==> src/rtl/lcd_temp_writer.sv <==
// Streams "T=sddd.d°C" plus a DDRAM-address command to the HD44780 controller
// on each refresh tick, converting the held temperature sample with a serial double-dabble.
module lcd_temp_writer #(
  parameter int unsigned REFRESH_CYCLES = 24000000,
  parameter logic [7:0]  LINE_ADDR      = 8'h80
) (
  input  logic        clk,
  input  logic        reset,
  input  logic        temp_valid,
  input  logic [12:0] temp_data,
  input  logic        lcd_rdy,
  output logic        lcd_req,
  output logic        lcd_rs,
  output logic [7:0]  lcd_data,
  output logic        busy
);

  localparam int CW = $clog2(REFRESH_CYCLES);

  typedef enum logic [1:0] {IDLE, CONV, SEND, GAP} state_t;

  state_t        state, state_nxt;
  logic [CW-1:0] count;
  logic          tick;
  logic [12:0]   sample_reg;
  logic          have_sample;
  logic          pending;
  logic          start;
  logic [12:0]   mag;
  logic [8:0]    bin;
  logic [11:0]   bcd, bcd_adj;
  logic [3:0]    frac, tenths, step, idx;
  logic [7:0]    frac_x10;
  logic          sign;
  logic          gap_cnt;
  logic [3:0]    dig_h, dig_t, dig_o;

  assign tick     = (count == CW'(REFRESH_CYCLES - 1));
  assign start    = (state == IDLE) && pending && have_sample;
  assign mag      = sample_reg[12] ? (~sample_reg + 13'd1) : sample_reg;
  assign frac_x10 = {1'b0, frac, 3'b000} + {3'b000, frac, 1'b0};
  assign dig_h    = bcd[11:8];
  assign dig_t    = bcd[7:4];
  assign dig_o    = bcd[3:0];
  assign busy     = (state != IDLE);

  // A tick wins over the clear, so a tick landing on the frame-start cycle queues another frame.
  always_ff @(posedge clk) begin
    if (reset) begin
      count       <= '0;
      pending     <= 1'b0;
      sample_reg  <= '0;
      have_sample <= 1'b0;
    end else begin
      count <= tick ? '0 : count + CW'(1);
      if (tick)
        pending <= 1'b1;
      else if (start)
        pending <= 1'b0;
      if (temp_valid) begin
        sample_reg  <= temp_data;
        have_sample <= 1'b1;
      end
    end
  end

  always_ff @(posedge clk) begin
    if (reset) state <= IDLE;
    else       state <= state_nxt;
  end

  // Transfer handshake: lcd_req is asserted only in SEND with lcd_rs/lcd_data held
  // constant; the byte is consumed on the clk edge where lcd_req && lcd_rdy.
  always_comb begin
    state_nxt = state;
    case (state)
      IDLE:    if (start) state_nxt = CONV;
      CONV:    if (step == 4'd9) state_nxt = SEND;
      SEND:    if (lcd_rdy) state_nxt = GAP;
      GAP:     if (gap_cnt) state_nxt = (idx == 4'd10) ? IDLE : SEND;
      default: state_nxt = IDLE;
    endcase
  end

  always_comb begin
    bcd_adj = bcd;
    for (int i = 0; i < 3; i++)
      if (bcd[4*i +: 4] >= 4'd5) bcd_adj[4*i +: 4] = bcd[4*i +: 4] + 4'd3;
  end

  always_ff @(posedge clk) begin
    if (reset) begin
      bin     <= '0;
      bcd     <= '0;
      frac    <= '0;
      tenths  <= '0;
      step    <= '0;
      idx     <= '0;
      sign    <= 1'b0;
      gap_cnt <= 1'b0;
    end else begin
      case (state)
        IDLE: if (start) begin
          sign <= sample_reg[12];
          bin  <= mag[12:4];
          frac <= mag[3:0];
          bcd  <= '0;
          step <= '0;
        end
        CONV: begin
          step <= step + 4'd1;
          if (step == 4'd9) begin
            tenths <= frac_x10[7:4];
            idx    <= '0;
          end else begin
            bcd <= {bcd_adj[10:0], bin[8]};
            bin <= {bin[7:0], 1'b0};
          end
        end
        SEND: gap_cnt <= 1'b0;
        GAP: begin
          gap_cnt <= ~gap_cnt;
          if (gap_cnt && idx != 4'd10) idx <= idx + 4'd1;
        end
        default: ;
      endcase
    end
  end

  always_comb begin
    lcd_req  = 1'b0;
    lcd_rs   = 1'b0;
    lcd_data = 8'h00;
    if (state == SEND) begin
      lcd_req = 1'b1;
      lcd_rs  = 1'b1;
      case (idx)
        4'd0: begin
          lcd_rs   = 1'b0;
          lcd_data = LINE_ADDR;
        end
        4'd1:    lcd_data = 8'h54;
        4'd2:    lcd_data = 8'h3D;
        4'd3:    lcd_data = sign ? 8'h2D : 8'h2B;
        4'd4:    lcd_data = (dig_h == 4'd0) ? 8'h20 : {4'h3, dig_h};
        4'd5:    lcd_data = (dig_h == 4'd0 && dig_t == 4'd0) ? 8'h20 : {4'h3, dig_t};
        4'd6:    lcd_data = {4'h3, dig_o};
        4'd7:    lcd_data = 8'h2E;
        4'd8:    lcd_data = {4'h3, tenths};
        4'd9:    lcd_data = 8'hDF;
        default: lcd_data = 8'h43;
      endcase
    end
  end

endmodule

==> config.mk <==
export PLATFORM = asap7
export DESIGN_NAME = lcd_temp_writer
export DESIGN_NICKNAME = d
export VERILOG_FILES = /design/src/rtl/lcd_temp_writer.sv
export SDC_FILE = /design/constraint.sdc
export NUM_CORES = 1
export LEC_CHECK = 0
export ABC_CLOCK_PERIOD_IN_PS = 539
export BUFFER_PORTS_ARGS = -buffer_cell BUFx2_ASAP7_75t_R
export CAP_MARGIN = 20
export CORE_MARGIN = 0.75
export CORE_UTILIZATION = 49
export CORNER = WC
export DETAILED_ROUTE_END_ITERATION = 16
export PLACE_DENSITY = 0.68
export SLEW_MARGIN = 15
export SYNTH_ARGS = -nofsm -noshare
export SYNTH_HDL_FRONTEND = slang
export SYNTH_SLANG_ARGS = --single-unit
==> constraint.sdc <==
# times in ps, capacitances in fF
create_clock -name clk -period 539 [get_ports clk]
set_input_delay 161.7 -clock clk [delete_from_list [all_inputs] [get_ports clk]]
set_output_delay 161.7 -clock clk [all_outputs]
set_load 0.5 [all_outputs]
==> results of run 1 <==
-- cell families after synthesis --
| group | count (synthesis) | share of synthesized area [%] |
|---|---|---|
| compound gates | 131 | 21.93 |
| xor+xnor | 13 | 3.103 |
| fa+ha+maj | 1 | 0.3017 |
| buf+inv | 96 | 9.136 |
| flops | 81 | 34.91 |
| simple gates | 223 | 30.62 |
-- cell type report --
| class | instances | area share (%) |
|---|---|---|
| Timing Repair Buffer | 62 | 6.681 |
| Clock buffer | 11 | 1.655 |
| Clock inverter | 5 | 0.6459 |
| Sequential cell | 81 | 32.72 |
| Multi-Input combinational cell | 368 | 52.58 |
| Inverter | 36 | 2.241 |
| Tap cell | 86 | 3.472 |
-- layout by cell type (no fill, tap or decap), drive strengths merged, types with 12 or more instances in the layout --
cell / netlist / layout
OR3: 37 / 37
AND4: 18 / 18
OA21: 23 / 23
DFFHQN: 81 / 81
BUF: 60 / 73
INV: 36 / 41
AO21: 33 / 33
OA211: 30 / 30
OR4: 12 / 12
NAND2: 60 / 60
NOR2: 18 / 18
AND2: 21 / 21
AND3: 33 / 33
-- routing by layer --
layer	wire (um)	part of all wire (%)	GRT usage, %
M7	0	0	0
M6	0	0	0
M2	479	43	19.49
M4	71	6.3	2.035
M5	14	1.3	1.897
M3	554	49	16.10
-- metrics by stage --
stage	setup WS, ps	setup TNS (ps)	util, %	cell area (um2)	hold slack (ps)
after floorplan	54.88	0	-	67.67	81.44
after global placement	37.25	0	51.23	69.69	84.94
after detailed placement	35.71	0	51.23	69.69	84.62
after CTS	-53.14	-296.8	53.05	72.17	84.46
after global routing	-72.99	-433.7	53.09	72.23	90.06
final	-54.97	-295.1	53.09	72.23	84.38
-- worst max-delay path by stage --
stage / end / slack [ps] / depth (start not counted)
2_1_floorplan: lcd_data[3] / 55 / 6
3_5_place_dp: lcd_data[2] / 36 / 6
3_3_place_gp: lcd_data[3] / 37 / 5
5_1_grt: lcd_data[0] / -73 / 7
4_1_cts: lcd_data[2] / -53 / 6
6_report: lcd_data[3] / -55 / 6
-- power groups by stage --
stage	combinational, mW	clock, mW	sequential (mW)
detailed placement	0.0176	0	0.151
global route	0.0185	0.0915	0.145
floorplan	0.0175	0	0.150
finish	0.0175	0.0858	0.145
CTS	0.0176	0.0864	0.145
global placement	0.0174	0	0.150
-- timing repair --
item | 4_1_cts | 5_1_grt
setup buffers | 7 | 0
resized for setup | 15 | 1
endpoints found under the setup margin | 8 | 8
pin swaps | 6 | 1
==> results by group, run 1 <==
Run status
  • Result of the run: finished, violations left
  • Violated checks: setup timing

Yosys
  • Yosys warns: 1
  • Share of the synthesized area in the top cell type: 34.91%
  • Post-synth top cells: 81 x DFFHQNx1_ASAP7_75t_R, 60 x NAND2x1_ASAP7_75t_R, 55 x BUFx2_ASAP7_75t_R, 37 x OR3x1_ASAP7_75t_R, 35 x INVx1_ASAP7_75t_R
  • Ys flop type: DFFHQNx1_ASAP7_75t_R
  • Synthesized area per cell: 0.1242 um2
  • Seq cells post-synth: 81
  • Cell accounting for the most synthesized area: DFFHQNx1_ASAP7_75t_R
  • Number of different library cells in the post-synthesis netlist: 41
  • Share of synthesized registers carrying an async set or reset: 0%
  • Synthesized netlist net count: 563
  • Summed instance area of the synthesized netlist: 67.67 um2
  • Most repeated cell in the gate-level netlist after synthesis: DFFHQNx1_ASAP7_75t_R
  • Post-Synthesis Cells: 545
  • Sequential cell area fraction in the yosys report: 34.91%
  • Largest cells by area after synthesis: DFFHQNx1_ASAP7_75t_R 35%, NAND2x1_ASAP7_75t_R 7.8%, BUFx2_ASAP7_75t_R 5.9%

CTS
  • Clock slew at the register clock pins of the worst setup and hold paths: 40 ps
  • Clock buffer count from CTS: 9
  • Cell chosen for the clock root: BUFx4_ASAP7_75t_R
  • Num Clock Sinks: 81
  • Count of hold-fix buffers inserted at cts: 0
  • Max Root-Sink Buffers: 2
  • H-tree levels: 3
  • CTS tree: done
  • Clock network latency to the later pin of the worst-skew pair: 94 ps

Detailed routing
  • Remaining number of nets flagged by the antenna check after routing: 0
  • Post-detailed-route via-to-cell ratio: 7.097
  • Final Routed Wirelength: 1.120 mm
  • Average wire length per cell after detail routing: 1.726 um
  • DRC violations left: 0
  • Initial DRC Count: 118
  • First-pass iteration count of the detailed router: 6
  • Via total after detailed routing: 4606

Setup path
  • Most used cell, CP: BUFx3_ASAP7_75t_R
  • Worst flop-to-flop path startpoint: count[0]$_SDFF_PP0_
  • Critical setup path kind: flip-flop to output pin
  • Biggest cell delay along the critical path: 119 ps
  • Highest-delay cell along the critical path: DFFHQNx2_ASAP7_75t_R
  • Maximum fanout encountered on the critical timing path: 7
  • Required @ worst endpoint: 377 ps
  • Reg2Reg Setup Slack: 45 ps
  • Critical Path Sink Type: output pin
  • Crit path buf inv count: 2
  • Worst reg-to-reg path cell count: 5
  • Critical register-to-register path endpoint: count[21]$_SDFF_PP0_
  • Start point of the critical path: idx[1]$_SDFFE_PP0P_
  • Setup crit start kind: flip-flop
  • Cell type group with the largest total delay on the critical path: flip-flops
  • CP Data Arrival Time: 432 ps
  • Crit path cell chain: BUFx3 > AND3x1 > AO21x1 > AO222x2 > AND2x2 > BUFx3

Power and ir drop
  • VDD IR max: 1482 uV
  • Part of the power in the clock network: 34.6%
  • Part of the total power dissipated in sequential elements: 58.3%
  • Cell internal pwr: 0.1854 mW
  • Final Power: 0.2479 mW
  • Leakage Power: 972.4 nW
  • Total power divided by cell area: 3432 nW/um2
  • Power spent charging and discharging nets: 0.06159 mW
  • Logic pwr share: 7.1%
  • Sw Ratio: 24.84%

Hold path
  • WHS Path Cells: 1
  • Endpoint of the worst hold path: have_sample$_SDFFE_PP0P_
  • Startpoint of the worst hold path: have_sample$_SDFFE_PP0P_
  • Hold crit path type: flip-flop to flip-flop

STA
  • Worst path setup slack after routing: -54.97 ps
  • Actual slew at the worst max-slew pin: 164.5 ps
  • Max Freq: 1684 MHz
  • Unrepaired setup endpoints after global routing: true
  • Worst-case clock skew: 6.986 ps
  • Final count of pins violating max slew: 0
  • Final count of hold timing violations: 0
  • Portion of the clock cycle consumed by the worst path in the final layout: 110.2%
  • Post-route minimum period: 594.0 ps
  • Setup violators final: 8
  • Headroom to the max-slew limit: 48.59%

Floorplanning
  • Floorplan row count: 43
  • Vert. Die Dim: 13.25 um
  • Die Footprint: 175.6 um2
  • Floorplan die width: 13.25 um
  • Floorplan core area: 136.0 um2
  • Ports: 28
  • Effective utilization at floorplan: 49.74%

Place
  • Routability congestion estimate from global placement: 0.5375
  • PortBufs: 27
  • Total half-perimeter wirelength after legalization and detailed placement: 825.7 um
  • Inst Count DP: 626

Layout
  • Number of cells in the finished layout apart from fillers: 649
  • Synth-to-layout area growth: 6.744%
  • Max reg flops: 25
  • Sequential standard cell area: 23.63 um2
  • Area of the multi-input gates: 37.98 um2
  • NumNets Final: 576
  • Count of fill cells added during filler insertion: 727
  • Fraction of final layout cells with drive strength greater than 1: 34.10%
  • Number of antenna repair diodes: 0

Global route
  • Maximum number of pins on one net before global-route repair: 28
  • First-pass GRT wire length: 1.910 mm
  • Gr ovfl total: 0
  • Number of global-route vias before repair: 4308
  • GRT Resource Usage Total: 8.119%

Job
  • Max-capacitance violation count: 0
No activity file was read; power rests on OpenSTA's default activity.
==> inputs of run 2 (changes only) <==
--- a/config.mk
+++ b/config.mk
@@ -13,6 +13,7 @@
 export CORNER = WC
 export DETAILED_ROUTE_END_ITERATION = 16
 export PLACE_DENSITY = 0.68
+export RECOVER_POWER = 25
 export SLEW_MARGIN = 15
 export SYNTH_ARGS = -nofsm -noshare
 export SYNTH_HDL_FRONTEND = slang
==> constraint.sdc (replaced) <==
# times in ps, capacitances in fF
create_clock -name clk -period 539 [get_ports clk]
set_input_delay 161.7 -clock clk [delete_from_list [all_inputs] [get_ports clk]]
set_output_delay 161.7 -clock clk [all_outputs]
set_load 5 [all_outputs]
==> run 2 against run 1 <==
Clock-buffer cell count unchanged. Worst setup slack got worse by 8.5 ps. Cell area up 1.6%. Sequential power hardly changed. The run still ends with setup timing unresolved.
==> results by group, run 2 (synthesis results as in run 1) <==
STA
  • Final count of hold timing violations: 0 (unchanged)
  • Post-route minimum period: 602.5 ps (was 594.0 ps)
  • Worst-case clock skew: 7.925 ps (was 6.986 ps)
  • Summed negative setup slack over all endpoints: -350.1 ps (was -295.1 ps)
  • Final count of pins violating max slew: 0 (unchanged)
  • Portion of the clock cycle consumed by the worst path in the final layout: 111.8% (was 110.2%)
  • Headroom to the max-slew limit: 7.111% (was 48.59%)
  • Max Freq: 1660 MHz (was 1684 MHz)
  • Worst path setup slack after routing: -63.50 ps (was -54.97 ps)
  • Setup violators final: 8 (unchanged)
  • Unrepaired setup endpoints after global routing: true (unchanged)
  • Actual slew at the worst max-slew pin: 297.2 ps (was 164.5 ps)

Global route
  • First-pass GRT wire length: 1.918 mm (was 1.910 mm)
  • Gr ovfl total: 0 (unchanged)
  • Maximum number of pins on one net before global-route repair: 29 (was 28)
  • GRT Resource Usage Total: 8.238% (was 8.119%)
  • Number of global-route vias before repair: 4300 (was 4308)

CTS
  • Count of hold-fix buffers inserted at cts: 0 (unchanged)
  • Max Root-Sink Buffers: 2 (unchanged)
  • CTS tree: done (unchanged)
  • Cell chosen for the clock root: BUFx4_ASAP7_75t_R (unchanged)
  • Clock buffer count from CTS: 9 (unchanged)
  • Clock slew at the register clock pins of the worst setup and hold paths: 41 ps (was 40 ps)
  • Clock network latency to the later pin of the worst-skew pair: 96 ps (was 94 ps)
  • Num Clock Sinks: 81 (unchanged)
  • H-tree levels: 3 (unchanged)

Place
  • Worst slack, placed: 32.42 ps (was 35.71 ps)
  • Placed standard-cell area: 69.79 um2 (was 69.69 um2)
  • PortBufs: 27 (unchanged)
  • Routability congestion estimate from global placement: 0.5437 (was 0.5375)
  • Total half-perimeter wirelength after legalization and detailed placement: 838.8 um (was 825.7 um)

Power and ir drop
  • Total power divided by cell area: 3356 nW/um2 (was 3432 nW/um2)
  • Leakage Power: 1019 nW (was 972.4 nW)
  • VDD IR max: 1594 uV (was 1482 uV)

Hold path
  • WHS Path Cells: 1 (unchanged)
  • Startpoint of the worst hold path: have_sample$_SDFFE_PP0P_ (unchanged)
  • Endpoint of the worst hold path: have_sample$_SDFFE_PP0P_ (unchanged)
  • Hold crit path type: flip-flop to flip-flop (unchanged)

Layout
  • Fraction of the core area covered by cells at the end of the flow: 53.94% (was 53.09%)
  • NumNets Final: 583 (was 576)
  • Commonest non-fill, non-tap cell in the layout: DFFHQNx1_ASAP7_75t_R (unchanged)
  • Finished layout cell area: 73.38 um2 (was 72.23 um2)
  • Count of fill cells added during filler insertion: 708 (was 727)
  • Max reg flops: 25 (unchanged)
  • Synth-to-layout area growth: 8.446% (was 6.744%)
  • Fraction of final layout cells with drive strength greater than 1: 34.74% (was 34.10%)
  • Top library cells by usage in the layout, fill and taps aside: 81 x DFFHQNx1_ASAP7_75t_R, 58 x NAND2x1_ASAP7_75t_R, 50 x BUFx2_ASAP7_75t_R (was 80 x DFFHQNx1_ASAP7_75t_R, 58 x NAND2x1_ASAP7_75t_R, 48 x BUFx2_ASAP7_75t_R)
  • Number of antenna repair diodes: 0 (unchanged)

Setup path
  • CP Data Arrival Time: 441 ps (was 432 ps)
  • Highest-delay cell along the critical path: DFFHQNx1_ASAP7_75t_R (was DFFHQNx2_ASAP7_75t_R)
  • Worst reg-to-reg path cell count: 5 (unchanged)
  • Biggest cell delay along the critical path: 118 ps (was 119 ps)
  • Critical register-to-register path endpoint: count[21]$_SDFF_PP0_ (unchanged)
  • Required @ worst endpoint: 377 ps (about the same)
  • Crit path cell chain: BUFx3 > AND3x1 > AO21x1 > AO222x2 > AND2x4 > BUFx6f (was BUFx3 > AND3x1 > AO21x1 > AO222x2 > AND2x2 > BUFx3)
  • Reg2Reg Setup Slack: 46 ps (was 45 ps)
  • Critical setup path kind: flip-flop to output pin (unchanged)
  • Maximum fanout encountered on the critical timing path: 6 (was 7)
  • Setup crit start kind: flip-flop (unchanged)
  • Worst flop-to-flop path startpoint: count[0]$_SDFF_PP0_ (unchanged)
  • Critical Path Sink Type: output pin (unchanged)

Floorplanning
  • Floorplan core area: 136.0 um2 (unchanged)
  • Vert. Die Dim: 13.25 um (unchanged)
  • Effective utilization at floorplan: 49.74% (unchanged)
  • Die Footprint: 175.6 um2 (unchanged)
  • Ports: 28 (unchanged)
  • Floorplan die width: 13.25 um (unchanged)
  • Floorplan row count: 43 (unchanged)

Run status
  • Violated checks: setup timing (unchanged)
  • Result of the run: finished, violations left (unchanged)

Detailed routing
  • Via total after detailed routing: 4689 (was 4606)
  • Average wire length per cell after detail routing: 1.774 um (was 1.726 um)
  • DRC violations left: 0 (unchanged)
  • Remaining number of nets flagged by the antenna check after routing: 0 (unchanged)
  • First-pass iteration count of the detailed router: 2 (was 6)
  • Final Routed Wirelength: 1.164 mm (was 1.120 mm)
  • Post-detailed-route via-to-cell ratio: 7.148 (was 7.097)
  • Initial DRC Count: 108 (was 118)

Job
  • Max-capacitance violation count: 0 (unchanged)
run 2: final cells by class:
type / instances / area (um2) / share of cell area (%)
clock buffer: 11 / 1.152 / 1.570
clock inverter: 5 / 0.4666 / 0.6358
inverter: 36 / 1.648 / 2.245
multi-input combinational: 368 / 38.04 / 51.84
sequential: 81 / 23.62 / 32.19
tap: 86 / 2.508 / 3.417
timing repair buffer: 69 / 5.949 / 8.107
run 2: metal layers:
| metal | vias up | track usage, % | wire (um) |
|---|---|---|---|
| M7 | - | 0 | 0 |
| M6 | 0 | 0 | 0 |
| M5 | 0 | 3.083 | 27 |
| M4 | 22 | 1.899 | 66 |
| M3 | 183 | 16.38 | 574 |
| M2 | 2546 | 18.86 | 496 |
| M1 | 1938 | - | - |
run 2: report_power, final:
group,leakage (nW),internal (mW),switching [mW],total [mW]
registers,208,0.141,0.00308,0.145
clock network,26.4,0.0331,0.0511,0.0842
logic,784,0.00868,0.00805,0.0175
total,1020,0.183,0.0622,0.246
run 2: repair_timing:
action,CTS,global route
pin swaps,14,2
resized for setup,32,3
hold endpoints to repair,0,0
setup buffers,9,4
setup endpoints to repair,8,9
gates cloned,0,1
run 2: worst max path at each step:
stage	startpoint	end	slack, ps
after floorplan	idx[2]$_SDFFE_PP0P_	lcd_data[3]	39
after global placement	idx[1]$_SDFFE_PP0P_	lcd_data[0]	35
after detailed placement	idx[1]$_SDFFE_PP0P_	lcd_data[0]	32
after CTS	idx[1]$_SDFFE_PP0P_	lcd_data[3]	-65
after global routing	idx[1]$_SDFFE_PP0P_	lcd_data[3]	-79
final	idx[1]$_SDFFE_PP0P_	lcd_data[3]	-64
run 2: critical path: cells and delay by family (launching register included):
| kind | cells | cell delay, ps |
|---|---|---|
| compound gates | 2 | 97 |
| simple gates | 2 | 55 |
| flops | 1 | 118 |
| buf+inv | 2 | 77 |
run 2: through the flow:
step	instances	hold WS [ps]	total power, mW
final	656	86.42	0.2463
after global routing	656	88.46	0.2531
after CTS	651	85.96	0.2473
after detailed placement	626	86.01	0.1681
after global placement	626	84.21	0.1677
after floorplan	545	81.44	0.1672
